**src/rtl/e_gpu_pkg.sv**
```systemverilog
// e_gpu_pkg: shared GPU types and defaults agreed between the controller and the compute units
package e_gpu_pkg;
   localparam int CU_NUM_WARPS       = 4;
   localparam int CU_MAX_OUTSTANDING = 16;
   localparam int CU_IDLE_CYCLES     = 8;
   typedef enum logic [2:0] {
      S_IDLE,
      S_RUN,
      S_DRAIN,
      S_WAIT_IDLE,
      S_SLEEP
   } cu_sleep_state_t;
endpackage

```
**src/rtl/cu_sleep_ctrl_if.sv**
```systemverilog
// cu_sleep_ctrl_if: compute-unit activity inputs and controller-facing sleep outputs
interface cu_sleep_ctrl_if #(
   parameter int NUM_WARPS       = 4,
   parameter int MAX_OUTSTANDING = 16
);
   localparam int CNT_W = $clog2(MAX_OUTSTANDING + 1);
   logic                 cu_start_i;
   logic [NUM_WARPS-1:0] warp_active_i;
   logic                 mem_req_valid_i;
   logic                 mem_req_ready_i;
   logic                 mem_rsp_valid_i;
   logic                 sleep_req_o;
   logic                 delay_sleep_o;
   logic [CNT_W-1:0]     outstanding_o;
   logic                 err_o;
   modport slave (
      input  cu_start_i, warp_active_i, mem_req_valid_i, mem_req_ready_i, mem_rsp_valid_i,
      output sleep_req_o, delay_sleep_o, outstanding_o, err_o
   );
   modport master (
      output cu_start_i, warp_active_i, mem_req_valid_i, mem_req_ready_i, mem_rsp_valid_i,
      input  sleep_req_o, delay_sleep_o, outstanding_o, err_o
   );
endinterface

```
**src/rtl/req_tracker.sv**
```systemverilog
// req_tracker: saturating in-flight memory request counter with sticky overflow/underflow flag
module req_tracker #(
   parameter int MAX_OUTSTANDING = 16,
   localparam int CNT_W = $clog2(MAX_OUTSTANDING + 1)
) (
   input  logic             clk_i,
   input  logic             rst_ni,
   input  logic             inc_i,
   input  logic             dec_i,
   output logic [CNT_W-1:0] count_o,
   output logic             err_o
);
   logic [CNT_W-1:0] count_q, count_d;
   logic             err_q, err_d, up, dn, ovf, unf;
   always_comb begin
      up      = inc_i && !dec_i;
      dn      = dec_i && !inc_i;
      ovf     = up && (count_q == CNT_W'(MAX_OUTSTANDING));
      unf     = dn && (count_q == '0);
      count_d = (up && !ovf) ? count_q + 1'b1 : (dn && !unf) ? count_q - 1'b1 : count_q;
      err_d   = err_q || ovf || unf;
   end
   always_ff @(posedge clk_i or negedge rst_ni) begin
      if (!rst_ni) begin
         count_q <= '0;
         err_q   <= 1'b0;
      end else begin
         count_q <= count_d;
         err_q   <= err_d;
      end
   end
   assign count_o = count_q;
   assign err_o   = err_q;
endmodule

```
**src/rtl/cu_sleep_ctrl.sv**
```systemverilog
// cu_sleep_ctrl: per-CU sleep sequencer requesting gating once warps retire, memory drains and an idle window passes
module cu_sleep_ctrl
   import e_gpu_pkg::*;
#(
   parameter int NUM_WARPS       = CU_NUM_WARPS,
   parameter int MAX_OUTSTANDING = CU_MAX_OUTSTANDING,
   parameter int IDLE_CYCLES     = CU_IDLE_CYCLES
) (
   input logic            clk_i,
   input logic            rst_ni,
   cu_sleep_ctrl_if.slave bus
);
   localparam int CNT_W = $clog2(MAX_OUTSTANDING + 1);
   localparam logic [NUM_WARPS-1:0] NO_WARPS = '0;
   cu_sleep_state_t  state_q, state_d;
   logic [7:0]       idle_q, idle_d;
   logic [CNT_W-1:0] outstanding;
   logic             hs, any_warp, activity;
   assign hs       = bus.mem_req_valid_i && bus.mem_req_ready_i;
   assign any_warp = bus.warp_active_i != NO_WARPS;
   assign activity = any_warp || bus.mem_req_valid_i || bus.cu_start_i;
   req_tracker #(.MAX_OUTSTANDING(MAX_OUTSTANDING)) u_req_tracker (
      .clk_i   (clk_i),
      .rst_ni  (rst_ni),
      .inc_i   (hs),
      .dec_i   (bus.mem_rsp_valid_i),
      .count_o (outstanding),
      .err_o   (bus.err_o)
   );
   // idle counter only advances in WAIT_IDLE; every other state leaves it cleared
   always_comb begin
      state_d = state_q;
      idle_d  = '0;
      case (state_q)
         S_IDLE:      state_d = bus.cu_start_i ? S_RUN : S_IDLE;
         S_RUN:       state_d = (!any_warp && !bus.cu_start_i) ? S_DRAIN : S_RUN;
         S_DRAIN:     state_d = any_warp ? S_RUN : (outstanding == '0 && !hs) ? S_WAIT_IDLE : S_DRAIN;
         S_WAIT_IDLE: begin
            state_d = activity ? S_RUN : (idle_q == 8'(IDLE_CYCLES - 1)) ? S_SLEEP : S_WAIT_IDLE;
            idle_d  = (activity || idle_q == 8'(IDLE_CYCLES - 1)) ? '0 : idle_q + 1'b1;
         end
         S_SLEEP:     state_d = bus.cu_start_i ? S_RUN : S_SLEEP;
         default:     state_d = S_IDLE;
      endcase
   end
   always_ff @(posedge clk_i or negedge rst_ni) begin
      if (!rst_ni) begin
         state_q <= S_IDLE;
         idle_q  <= '0;
      end else begin
         state_q <= state_d;
         idle_q  <= idle_d;
      end
   end
   assign bus.sleep_req_o   = state_q == S_SLEEP;
   assign bus.delay_sleep_o = (state_q == S_DRAIN) || (state_q == S_WAIT_IDLE);
   assign bus.outstanding_o = outstanding;
endmodule

```
**src/flat_wrapper.sv**
```systemverilog
// flat-port wrapper written by rule: the top's interface ports become plain ports
module cu_sleep_ctrl_flat import e_gpu_pkg::*;
#(
   parameter int NUM_WARPS       = CU_NUM_WARPS,
   parameter int MAX_OUTSTANDING = CU_MAX_OUTSTANDING,
   parameter int IDLE_CYCLES     = CU_IDLE_CYCLES
)
  (clk_i, rst_ni, bus_cu_start_i, bus_warp_active_i, bus_mem_req_valid_i, bus_mem_req_ready_i, bus_mem_rsp_valid_i, bus_sleep_req_o, bus_delay_sleep_o, bus_outstanding_o, bus_err_o);
  cu_sleep_ctrl_if #(.NUM_WARPS(NUM_WARPS), .MAX_OUTSTANDING(MAX_OUTSTANDING)) bus_i ();
  input logic clk_i;
  input logic rst_ni;
  input wire logic [$bits(bus_i.cu_start_i)-1:0] bus_cu_start_i;
  input wire logic [$bits(bus_i.warp_active_i)-1:0] bus_warp_active_i;
  input wire logic [$bits(bus_i.mem_req_valid_i)-1:0] bus_mem_req_valid_i;
  input wire logic [$bits(bus_i.mem_req_ready_i)-1:0] bus_mem_req_ready_i;
  input wire logic [$bits(bus_i.mem_rsp_valid_i)-1:0] bus_mem_rsp_valid_i;
  output wire logic [$bits(bus_i.sleep_req_o)-1:0] bus_sleep_req_o;
  output wire logic [$bits(bus_i.delay_sleep_o)-1:0] bus_delay_sleep_o;
  output wire logic [$bits(bus_i.outstanding_o)-1:0] bus_outstanding_o;
  output wire logic [$bits(bus_i.err_o)-1:0] bus_err_o;
  assign bus_i.cu_start_i = bus_cu_start_i;
  assign bus_i.warp_active_i = bus_warp_active_i;
  assign bus_i.mem_req_valid_i = bus_mem_req_valid_i;
  assign bus_i.mem_req_ready_i = bus_mem_req_ready_i;
  assign bus_i.mem_rsp_valid_i = bus_mem_rsp_valid_i;
  assign bus_sleep_req_o = bus_i.sleep_req_o;
  assign bus_delay_sleep_o = bus_i.delay_sleep_o;
  assign bus_outstanding_o = bus_i.outstanding_o;
  assign bus_err_o = bus_i.err_o;
  cu_sleep_ctrl #(.NUM_WARPS(NUM_WARPS), .MAX_OUTSTANDING(MAX_OUTSTANDING), .IDLE_CYCLES(IDLE_CYCLES)) u_core (.clk_i(clk_i), .rst_ni(rst_ni), .bus(bus_i));
endmodule
```
**config.mk**
```make
export PLATFORM = asap7
export DESIGN_NAME = cu_sleep_ctrl_flat
export DESIGN_NICKNAME = d
export VERILOG_FILES = /design/src/rtl/e_gpu_pkg.sv /design/src/rtl/cu_sleep_ctrl_if.sv /design/src/rtl/req_tracker.sv /design/src/rtl/cu_sleep_ctrl.sv /design/src/flat_wrapper.sv
export SDC_FILE = /design/constraint.sdc
export NUM_CORES = 1
export LEC_CHECK = 0
export BUFFER_PORTS_ARGS = -buffer_cell BUFx2_ASAP7_75t_R
export CAP_MARGIN = 0
export CORE_UTILIZATION = 50
export CORNER = BC
export CTS_BUF_LIST = BUFx8_ASAP7_75t_R BUFx16f_ASAP7_75t_R
export DETAILED_ROUTE_END_ITERATION = 7
export PLACE_DENSITY_LB_ADDON = 0.1
export REMOVE_ABC_BUFFERS = 1
export SYNTH_ARGS = -nofsm -noshare
export SYNTH_HDL_FRONTEND = slang
export SYNTH_SLANG_ARGS = --single-unit
```
**constraint.sdc**
```tcl
# times in ps, capacitances in fF
create_clock -name clk_i -period 310 [get_ports clk_i]
set_input_delay 62 -clock clk_i [delete_from_list [all_inputs] [get_ports clk_i]]
set_output_delay 62 -clock clk_i [all_outputs]
set_load 5 [all_outputs]
```
[Yosys cells after proc, flatten, opt, wreduce, memory -nomap -nowiden]
Index checks and enable logic that the tools add are counted.
Cells by class
  mux-type cells: 12
  equal/unequal tests: 6
  reduce and logical (&&, ||, !) cells: 25
  $add $sub $neg: 3
Operator list (number)
  two-way mux 8 bit: 2
  one-hot mux 3 bit (5 select lines): 1
  two-way mux 3 bit: 4
  two-way mux 5 bit: 2
  logical AND 1 bit: 9
  adder 8 x 1 -> 8 bit, second input constant: 1
  == test 8 x 3 -> 1 bit, second input constant: 1
  == test 3 x 2 -> 1 bit, second input constant: 2
  zero test 1 bit: 6
  logical OR 1 bit: 6
  adder 5 x 1 -> 5 bit, second input constant: 1
  == test 5 bit, second input constant: 1
  zero test 5 bit: 1
  subtractor 5 x 1 -> 5 bit, second input constant: 1
  nonzero test 4 bit: 1
  == test 3 x 1 -> 1 bit, second input constant: 1
  == test 3 bit, second input constant: 1
  zero test 3 bit: 1
  two-way mux 1 bit: 2
  two-way mux 2 bit: 1
  nonzero test 2 bit: 1
Word-level totals
  register bits after elaboration: 17

[Depth between registers and ports, before layout]
Gate-level depths: netlist (run 1).
  word-level depth: 8
  mapped depth: 5
  depth with buffers taken out: 4

[Hierarchy]
A second synthesis (run 1) with hierarchy kept.
Unflattened totals
  cell total of the unflattened synthesis: 106
  area total of the unflattened synthesis: 15.017 um^2
Modules (own cells, without submodules)
  cu_sleep_ctrl: area each 8.938 um^2, sequential area each 4.170 um^2, instances 1, cells each 60
  req_tracker: area each 6.080 um^2, sequential area each 2.274 um^2, instances 1, cells each 46

[Least setup slack after synthesis (run 1)]
OpenSTA, ideal clock, no wires.
  path kind: input to register
  from: input bus_warp_active_i[3]
  to: register u_core.idle_q[3]
  stages on the path: 5
  setup slack: 108.7 ps
  arrival: 186.5 ps
  cell sequence: OR4x1 -> BUFx6f -> OR5x1 -> NOR3x2 -> AND3x2
On the way
  word-level cells in the longest chain between the ends: 6
Ends and longest elaborated chain
  start: declaration: line flat_wrapper.sv:13  | input wire logic [$bits(bus_i.warp_active_i)-1:0] bus_warp_active_i;
  nonzero test 4 bit: line cu_sleep_ctrl.sv:20  | assign any_warp = bus.warp_active_i != NO_WARPS;
  logical OR 1 bit (2 in a row): line cu_sleep_ctrl.sv:21  | assign activity = any_warp || bus.mem_req_valid_i || bus.cu_start_i;
  logical OR 1 bit: line cu_sleep_ctrl.sv:40  | idle_d = (activity || idle_q == 8'(IDLE_CYCLES - 1)) ? '0 : idle_q + 1'b1;
  two-way mux 8 bit: line cu_sleep_ctrl.sv:40
  two-way mux 8 bit: line cu_sleep_ctrl.sv:34  | case (state_q)
  named net u_core.idle_d[3]: line cu_sleep_ctrl.sv:16  | logic [7:0] idle_q, idle_d;
  end signal: assignment: line cu_sleep_ctrl.sv:52  | idle_q <= idle_d;
  end: declaration: line cu_sleep_ctrl.sv:16
The timed path passes the listed nets, and every way through them passes these cells.
A chain may end at the register's enable or synchronous reset.

[Worst setup path after layout (run 1)]
  from: register u_core.u_req_tracker.count_q[0] (netlist: u_core.u_req_tracker.count_o[0])
  to: output bus_outstanding_o[0]
RTL lines
  start: declaration: line req_tracker.sv:13  | logic [CNT_W-1:0] count_q, count_d;
  start signal: assignment: line req_tracker.sv:28  | count_q <= count_d;
  end: declaration: line flat_wrapper.sv:19  | output wire logic [$bits(bus_i.outstanding_o)-1:0] bus_outstanding_o;
No word-level cell between the ends.

==> results of run 1 <==
[flip-flops by register name, summed over array words and instances (netlist names)]
register,flops
u_core.idle_q,8
u_core.state_q,3
u_core.u_req_tracker.count_o,5
u_core.u_req_tracker.err_o,1
[path summary, 6_finish.rpt]
check                                                 from                              end  slack [ps]  cells past startpoint
max                        u_core.u_req_tracker.count_o[0]             bus_outstanding_o[0]         109                      2
min                                                 rst_ni  u_core.u_req_tracker.count_o[3]          33                      1
max reg2reg                u_core.u_req_tracker.count_o[0]  u_core.u_req_tracker.count_o[3]         123                      4
min reg2reg                     u_core.u_req_tracker.err_o       u_core.u_req_tracker.err_o          49                      2
max in group asynchronous                           rst_ni                 u_core.idle_q[6]         263                      1
min in group clk_i              u_core.u_req_tracker.err_o       u_core.u_req_tracker.err_o          49                      2
[through the flow]
step                      instances  utilization  power (mW)
after floorplan                 118            -      0.2187
after global placement          175       0.6089      0.2491
after detailed placement        175       0.6089      0.2505
after CTS                       179       0.6282      0.3212
after global routing            179       0.6282      0.3304
final                           179       0.6282      0.3203
[cells by family after synthesis]
family / count (synthesis) / share of synthesized area
compound gates: 17 / 0.1227
other cells: 1 / 0.002876
buf+inv: 16 / 0.05944
xor+xnor: 7 / 0.07383
simple gates: 48 / 0.3174
flops: 17 / 0.4238
[layout make-up]
class / count / area, sq um / share of cell area
multi-input cells: 72 / 7.815 / 0.4224
flip-flops and latches: 17 / 6.444 / 0.3483
repair buffers: 17 / 1.239 / 0.06698
well taps: 40 / 1.166 / 0.06304
tie cells: 17 / 0.7436 / 0.04019
clock buffers: 3 / 0.5249 / 0.02837
inverters: 12 / 0.5249 / 0.02837
clock inverters: 1 / 0.04374 / 0.002364
[routing by layer]
metal / global-route usage / vias up / wire (microns)
M6: 0 / 0 / 0
M2: 0.1313 / 559 / 101
M1: - / 413 / -
M3: 0.1148 / 39 / 121
M7: 0 / - / 0
M5: 0.02496 / 0 / 9
M4: 0.02085 / 9 / 18
[worst max-delay path: stages, from the launching register on]
cell         delay [ps]
DFFASRHQNx1          63
INVx1                17
BUFx2                23
[placed cells by master (no fill, tap or decap), types with 2 or more instances in the layout]
| cell | Yosys | routed |
|---|---|---|
| INVx1 | 12 | 13 |
| AO21x1 | 8 | 8 |
| OR5x1 | 3 | 3 |
| BUFx2 | 2 | 17 |
| NOR3x1 | 2 | 2 |
| OA211x2 | 2 | 2 |
| AND2x2 | 7 | 7 |
| XNOR2x2 | 5 | 5 |
| TIEHIx1 | 1 | 17 |
| XOR2x2 | 2 | 2 |
| NAND2x1 | 8 | 8 |
| OA21x2 | 2 | 2 |
| AND3x1 | 3 | 3 |
| BUFx8 | 0 | 3 |
| DFFASRHQNx1 | 17 | 17 |
| AND4x1 | 4 | 4 |
| OR3x1 | 5 | 5 |
| NOR2x1 | 4 | 4 |
| AND3x2 | 5 | 5 |
| OR4x1 | 2 | 2 |
| OR2x2 | 3 | 3 |
[power groups by stage]
| stage | clock [mW] | combinational [mW] | sequential (mW) |
|---|---|---|---|
| after floorplan | 0 | 0.107 | 0.112 |
| after global placement | 0 | 0.133 | 0.116 |
| after detailed placement | 0 | 0.134 | 0.117 |
| after CTS | 0.0718 | 0.134 | 0.115 |
| after global routing | 0.0736 | 0.139 | 0.117 |
| final | 0.0714 | 0.134 | 0.115 |
==> flow_summary.ini, run 1 <==
[synth]
yosys.area.top_type_share = 0.4238
synth_seq_cells = 17
yosys_warnings = 1
synth_most_common_cell = DFFASRHQNx1
synth_common_cells = 17 x DFFASRHQNx1, 12 x INVx1, 8 x AO21x1, 8 x NAND2x1, 7 x AND2x2
yosysSeqAreaShare = 0.4238
avgSynthCellArea_sq_um = 0.1435
syn_area_sq_um = 15.21
synthesis.instances = 106
ys.flop_type = DFFASRHQNx1
synthDistinctLibCells = 29
async_flop_share = 1.000
yosys-top-cells-area = DFFASRHQNx1 42%, XNOR2x2 5.3%, AO21x1 4.6%
yosysTopAreaCell = DFFASRHQNx1

[sta]
setup_violations = 0
setup_slack_ps = 108.8
tightest_slew_ps = 61.01
slew_headroom = 0.8093
fin_skew_ps = 1.211
rsz0062_at_grt = false
timing.hold.ws_ps = 32.79
fin_tns_setup_ps = 0
drv_slew = 0
fin_crit_ps = 201.2
hold_viol = 0
final_min_period_over_clock_period = 0.6489
fmax_mhz = 4971

[flow_run]
cap_violations = 0

[placed_design]
place_congestion = 0.4818
port_buffers = 17
place_hpwl_microns = 200.7
placed_cell_area_sq_um = 17.93
pre_cts_ws_ps = 90.63

[cts]
clkTransAtPathRegs_ps = 10
ctsHoldBuffers = 0
htree_levels = 1
clkLatencyLatePin_ps = 33
post_cts_resized = 0
cts_tree = done
cts_root_buffer = BUFx8
cts_max_path_buffers = 2
cts_setup_buffers = 0
clkSinkCount = 17
cts_buffers = 3

[critical_path]
arrival_ps = 139
worstPathRequired_ps = 248
startpoint_type = flip-flop
cp_max_fo = 9
path_class = reg2out
end_kind = primary output

[route]
routedWlPerCell_microns = 1.397
drt-pass1-iter-count = 2
drtIter0Drc = 7
vias = 1020
route.detailed.drc = 0
via_per_inst = 5.698
ant_nets = 0
drt_wl_total_microns = 250

[floorplanning]
initial_core_util = 0.5163
die_w_microns = 7.514
coreArea_sq_um = 29.45
rows = 20
ios = 18
die_h_microns = 7.514
fp.dieArea_sq_um = 56.46

[cells_and_area]
area_delta_synth_final_pct = 21.67
fillerInstances = 169
diodes = 0
drive_above_1_share = 0.3453
final_area_sq_um = 18.50
nets = 150

[global_routing]
grt_overflow = 0
grt_pass1_vias = 1060
grt_max_degree = 18
grt_pass1_wl_microns = 445
grt_usage = 0.05935

[pwr]
leakage_nw = 8.846
p_sw_frac = 0.3841
power.density_mw_per_mm2 = 17310
p_switching_uw = 123.0
power_frac_clock = 0.223
intPower_uw = 197.3
p_comb_frac = 0.417
seqPwrFrac = 0.360
vdd_drop_max_v = 0.006356

[run_status]
status = completed

[hold_path]
hp-class = in2async
Note: power is estimated with default switching activity, not from simulation.
==> run 2, diff against run 1 <==
- clock period: 310 -> 170 ps (I/O delays scaled with it)
==> flow_summary.ini, run 2 (synthesized netlist as in run 1, its figures left out) <==
[sta]
fin_skew_ps = 1.116
fin_tns_setup_ps = 0
final_min_period_over_clock_period = 0.9964
tightest_slew_ps = 57.64
setup_slack_ps = 0.6087
setup_violations = 0
rsz0062_at_grt = true
fin_crit_ps = 169.4
timing.hold.ws_ps = 4.644
fmax_mhz = 5903
slew_headroom = 0.8199
drv_slew = 0
hold_viol = 0

[placed_design]
dp_cells = 189
place_congestion = 0.4776
port_buffers = 17
placed_cell_area_sq_um = 19.16
pre_cts_ws_ps = -4.832
place_hpwl_microns = 220

[route]
routedWlPerCell_microns = 1.398
drt-pass1-iter-count = 2
via_per_inst = 5.786
vias = 1134
drt_wl_total_microns = 274
drtIter0Drc = 24
ant_nets = 0
route.detailed.drc = 0

[global_routing]
grt_overflow = 0
grt_pass1_vias = 1160
grt_pass1_wl_microns = 485
grt_usage = 0.06379
grt_max_degree = 18

[cells_and_area]
fin_cells = 196
diodes = 0
final_area_sq_um = 20.11
fillerInstances = 158
largest-register = u_core.idle_q
drive_above_1_share = 0.4231
largest_reg_flops = 8
multiInputGateArea_sq_um = 7.815
area_delta_synth_final_pct = 32.21
regArea_sq_um = 6.444
layout_common_cells = 19 x BUFx3, 17 x DFFASRHQNx1, 17 x TIEHIx1
final_common_cell = BUFx3
nets = 167

[hold_path]
hp-class = in2async

[critical_path]
slowest_stage = DFFASRHQNx1
path_class = reg2out
cp_max_fo = 5
end_kind = primary output
critPathBufInv = 2
max_stage_delay_ps = 43
worstPathRequired_ps = 136
cpMostUsedCell = BUFx3
crit_chain = BUFx3, AND3x1, BUFx3
crit_family = flip-flops
arrival_ps = 135
startpoint_type = flip-flop

[cts]
htree_levels = 1
ctsHoldBuffers = 0
cts_buffers = 3
clkLatencyLatePin_ps = 33
cts_tree = done
cts_max_path_buffers = 2
clkTransAtPathRegs_ps = 11
clkSinkCount = 17
cts_root_buffer = BUFx8

[floorplanning]
die_h_microns = 7.514
initial_core_util = 0.5163
coreArea_sq_um = 29.45
ios = 18
die_w_microns = 7.514
fp.dieArea_sq_um = 56.46
rows = 20

[pwr]
leakage_nw = 11.05
vdd_drop_max_v = 0.01161
power.density_mw_per_mm2 = 31510

[run_status]
status = completed

[flow_run]
cap_violations = 0
==> run 2: cell count changes in the layout (fill, tap and decap cells not counted), sizes merged <==
| cell | delta |
|---|---|
| BUF | +17 |
==> run 2: worst paths after layout <==
check | from | to | slack (ps) | cells after the start
worst min register to register | u_core.u_req_tracker.err_o | u_core.u_req_tracker.err_o | 47 | 2
max in group asynchronous | rst_ni | u_core.u_req_tracker.count_o[4] | 151 | 1
min in group clk_i | bus_cu_start_i | u_core.state_q[2] | 24 | 3
worst max register to register | u_core.u_req_tracker.count_o[0] | u_core.u_req_tracker.count_o[4] | 6 | 4
worst max-delay path | u_core.state_q[0] | bus_sleep_req_o | 0.6 | 3
worst min-delay path | rst_ni | u_core.u_req_tracker.count_o[3] | 5 | 1
==> run 2: per-stage QoR <==
stage                 util  power, mW
finish              0.6827     0.6335
global route        0.6827     0.6545
CTS                 0.6767     0.6282
detailed placement  0.6505     0.4945
global placement    0.6505     0.4910
floorplan                -     0.3988
==> run 2: timing repair <==
item	4_1_cts	5_1_grt
endpoints found under the setup margin	2	4
resized for setup	1	3
endpoints found under the hold margin	0	0
setup buffers	2	1
pin swaps	0	0
==> run 2: area by class of cell <==
class	instances	share of cell area
Tap cell	40	0.05801
Timing Repair Buffer	34	0.1407
Clock inverter	1	0.002901
Inverter	12	0.02611
Tie cell	17	0.03698
Sequential cell	17	0.3205
Clock buffer	3	0.02611
Multi-Input combinational cell	72	0.3887
==> run 2: layer usage <==
| layer | global-route usage | wire (microns) | up-vias |
|---|---|---|---|
| M1 | - | - | 447 |
| M2 | 0.1362 | 103 | 615 |
| M3 | 0.1301 | 138 | 63 |
| M4 | 0.02588 | 25 | 9 |
| M5 | 0.01982 | 6 | 0 |
| M6 | 0 | 0 | 0 |
| M7 | 0 | 0 | - |
==> run 2: report_power, final <==
group / total [mW] / switching [mW] / internal [mW]
clock network: 0.133 / 0.0513 / 0.0818
logic: 0.328 / 0.169 / 0.159
registers: 0.172 / 0.0164 / 0.156
==> run 3, diff against run 2 <==
- CORE_MARGIN: not set -> 1.5
==> flow_summary.ini, run 3 (synthesized netlist as in run 1, its figures left out) <==
[placed_design]
pre_cts_ws_ps = -4.327
dp_cells = 185
port_buffers = 17
place_congestion = 0.5093
place_hpwl_microns = 225.6

[sta]
hold_viol = 0
fmax_mhz = 5888
final_min_period_over_clock_period = 0.9990
rsz0062_at_grt = true
slew_headroom = 0.8305
setup_violations = 0
tightest_slew_ps = 54.26
setup_slack_ps = 0.1710
fin_crit_ps = 169.8
drv_slew = 0
fin_skew_ps = 1.658

[floorplanning]
coreArea_sq_um = 27.98
ios = 18
fp.dieArea_sq_um = 72.49
die_w_microns = 8.514
rows = 19
die_h_microns = 8.514
initial_core_util = 0.5435

[critical_path]
worstReg2RegEnd = u_core.idle_q[7]
worstPathRequired_ps = 189
crit_family = simple AND/OR/NAND/NOR gates
cp_max_fo = 4
r2r_cells = 4
startpoint = u_core.idle_q[2]
arrival_ps = 189
critPathBufInv = 0
path_class = reg2reg
crit_chain = OR5x1, OR3x1, XOR2x2, AND2x2
r2r_start = u_core.idle_q[2]
end_kind = flip-flop
ff2ff_setup_slack_ps = 0.2
max_stage_delay_ps = 47
startpoint_type = flip-flop
slowest_stage = DFFASRHQNx1

[route]
via_per_inst = 5.839
drt_wl_total_microns = 279
drt-pass1-iter-count = 2
vias = 1127
drtIter0Drc = 54
ant_nets = 0
route.detailed.drc = 0
routedWlPerCell_microns = 1.446

[global_routing]
grt_usage = 0.05081
grt_overflow = 0
grt_pass1_wl_microns = 469
grt_max_degree = 18
grt_pass1_vias = 1059

[cts]
clkTransAtPathRegs_ps = 11
clkLatencyLatePin_ps = 33
cts_max_path_buffers = 2
cts_buffers = 3
ctsHoldBuffers = 0
cts_root_buffer = BUFx8
cts_tree = done
htree_levels = 1
clkSinkCount = 17

[cells_and_area]
drive_above_1_share = 0.4194
fin_cells = 193
layout_common_cells = 17 x BUFx3, 17 x DFFASRHQNx1, 17 x TIEHIx1
nets = 166
multiInputGateArea_sq_um = 7.815
regArea_sq_um = 6.444
largest-register = u_core.idle_q
largest_reg_flops = 8
diodes = 0
area_delta_synth_final_pct = 31.16
fillerInstances = 177

[flow_run]
cap_violations = 0

[pwr]
power.density_mw_per_mm2 = 31560
leakage_nw = 10.82
vdd_drop_max_v = 0.01631

[run_status]
status = completed

[hold_path]
hp-class = in2async
run 3: changes by cell type in the layout (fill, tap and decap cells not counted):
| cell | before | now |
|---|---|---|
| BUFx3 | 19 | 17 |
| BUFx2 | 14 | 15 |
run 3: cell type report:
cell class	count	area share
clock buffer	3	0.02632
clock inverter	1	0.002193
inverter	12	0.02705
multi-input combinational	72	0.3918
sequential	17	0.3231
tap	38	0.05556
tie	17	0.03728
timing repair buffer	33	0.1367
run 3: power breakdown:
| part | total (mW) | internal (mW) | switching (mW) |
|---|---|---|---|
| clock | 0.129 | 0.0813 | 0.0481 |
| sequential | 0.172 | 0.156 | 0.0165 |
| combinational | 0.328 | 0.159 | 0.169 |
| total | 0.630 | 0.396 | 0.233 |
run 3: metal layers:
| layer | wire, microns | vias up | part of all wire | track usage |
|---|---|---|---|---|
| M7 | 0 | - | 0 | 0 |
| M6 | 0 | 0 | 0 | 0 |
| M5 | 4 | 0 | 0.014 | 0.01431 |
| M4 | 32 | 7 | 0.11 | 0.02054 |
| M3 | 140 | 69 | 0.50 | 0.1017 |
| M2 | 101 | 606 | 0.36 | 0.1106 |
| M1 | - | 445 | - | - |
run 3: through the flow:
step	hold WS (ps)	power [mW]	cell area, sq um	util	TNS (ps)
floorplan	17.10	0.3988	15.53	-	-36.49
global placement	40.60	0.4924	18.92	0.6764	-14.70
detailed placement	41.05	0.4959	18.92	0.6764	-22.06
CTS	7.459	0.6259	19.70	0.7040	0
global route	7.082	0.6490	19.95	0.7129	-3.569
finish	6.732	0.6295	19.95	0.7129	0
run 3: timing repair:
| item | in CTS | in global routing |
|---|---|---|
| endpoints found under the hold margin | 0 | 0 |
| pin swaps | 1 | 1 |
| gates resized for setup | 2 | 2 |
| setup buffers | 2 | 2 |
| endpoints found under the setup margin | 3 | 4 |
run 3: worst max-delay path by stage:
| stage | end | slack, ps | depth (start not counted) |
|---|---|---|---|
| after floorplan | u_core.u_req_tracker.count_o[3] | -6 | 4 |
| after detailed placement | u_core.idle_q[3] | -4 | 5 |
| after global placement | u_core.idle_q[6] | -3 | 5 |
| final | u_core.idle_q[7] | 0.2 | 4 |
| after global routing | u_core.idle_q[7] | -2 | 4 |
| after CTS | u_core.idle_q[7] | 0.5 | 4 |
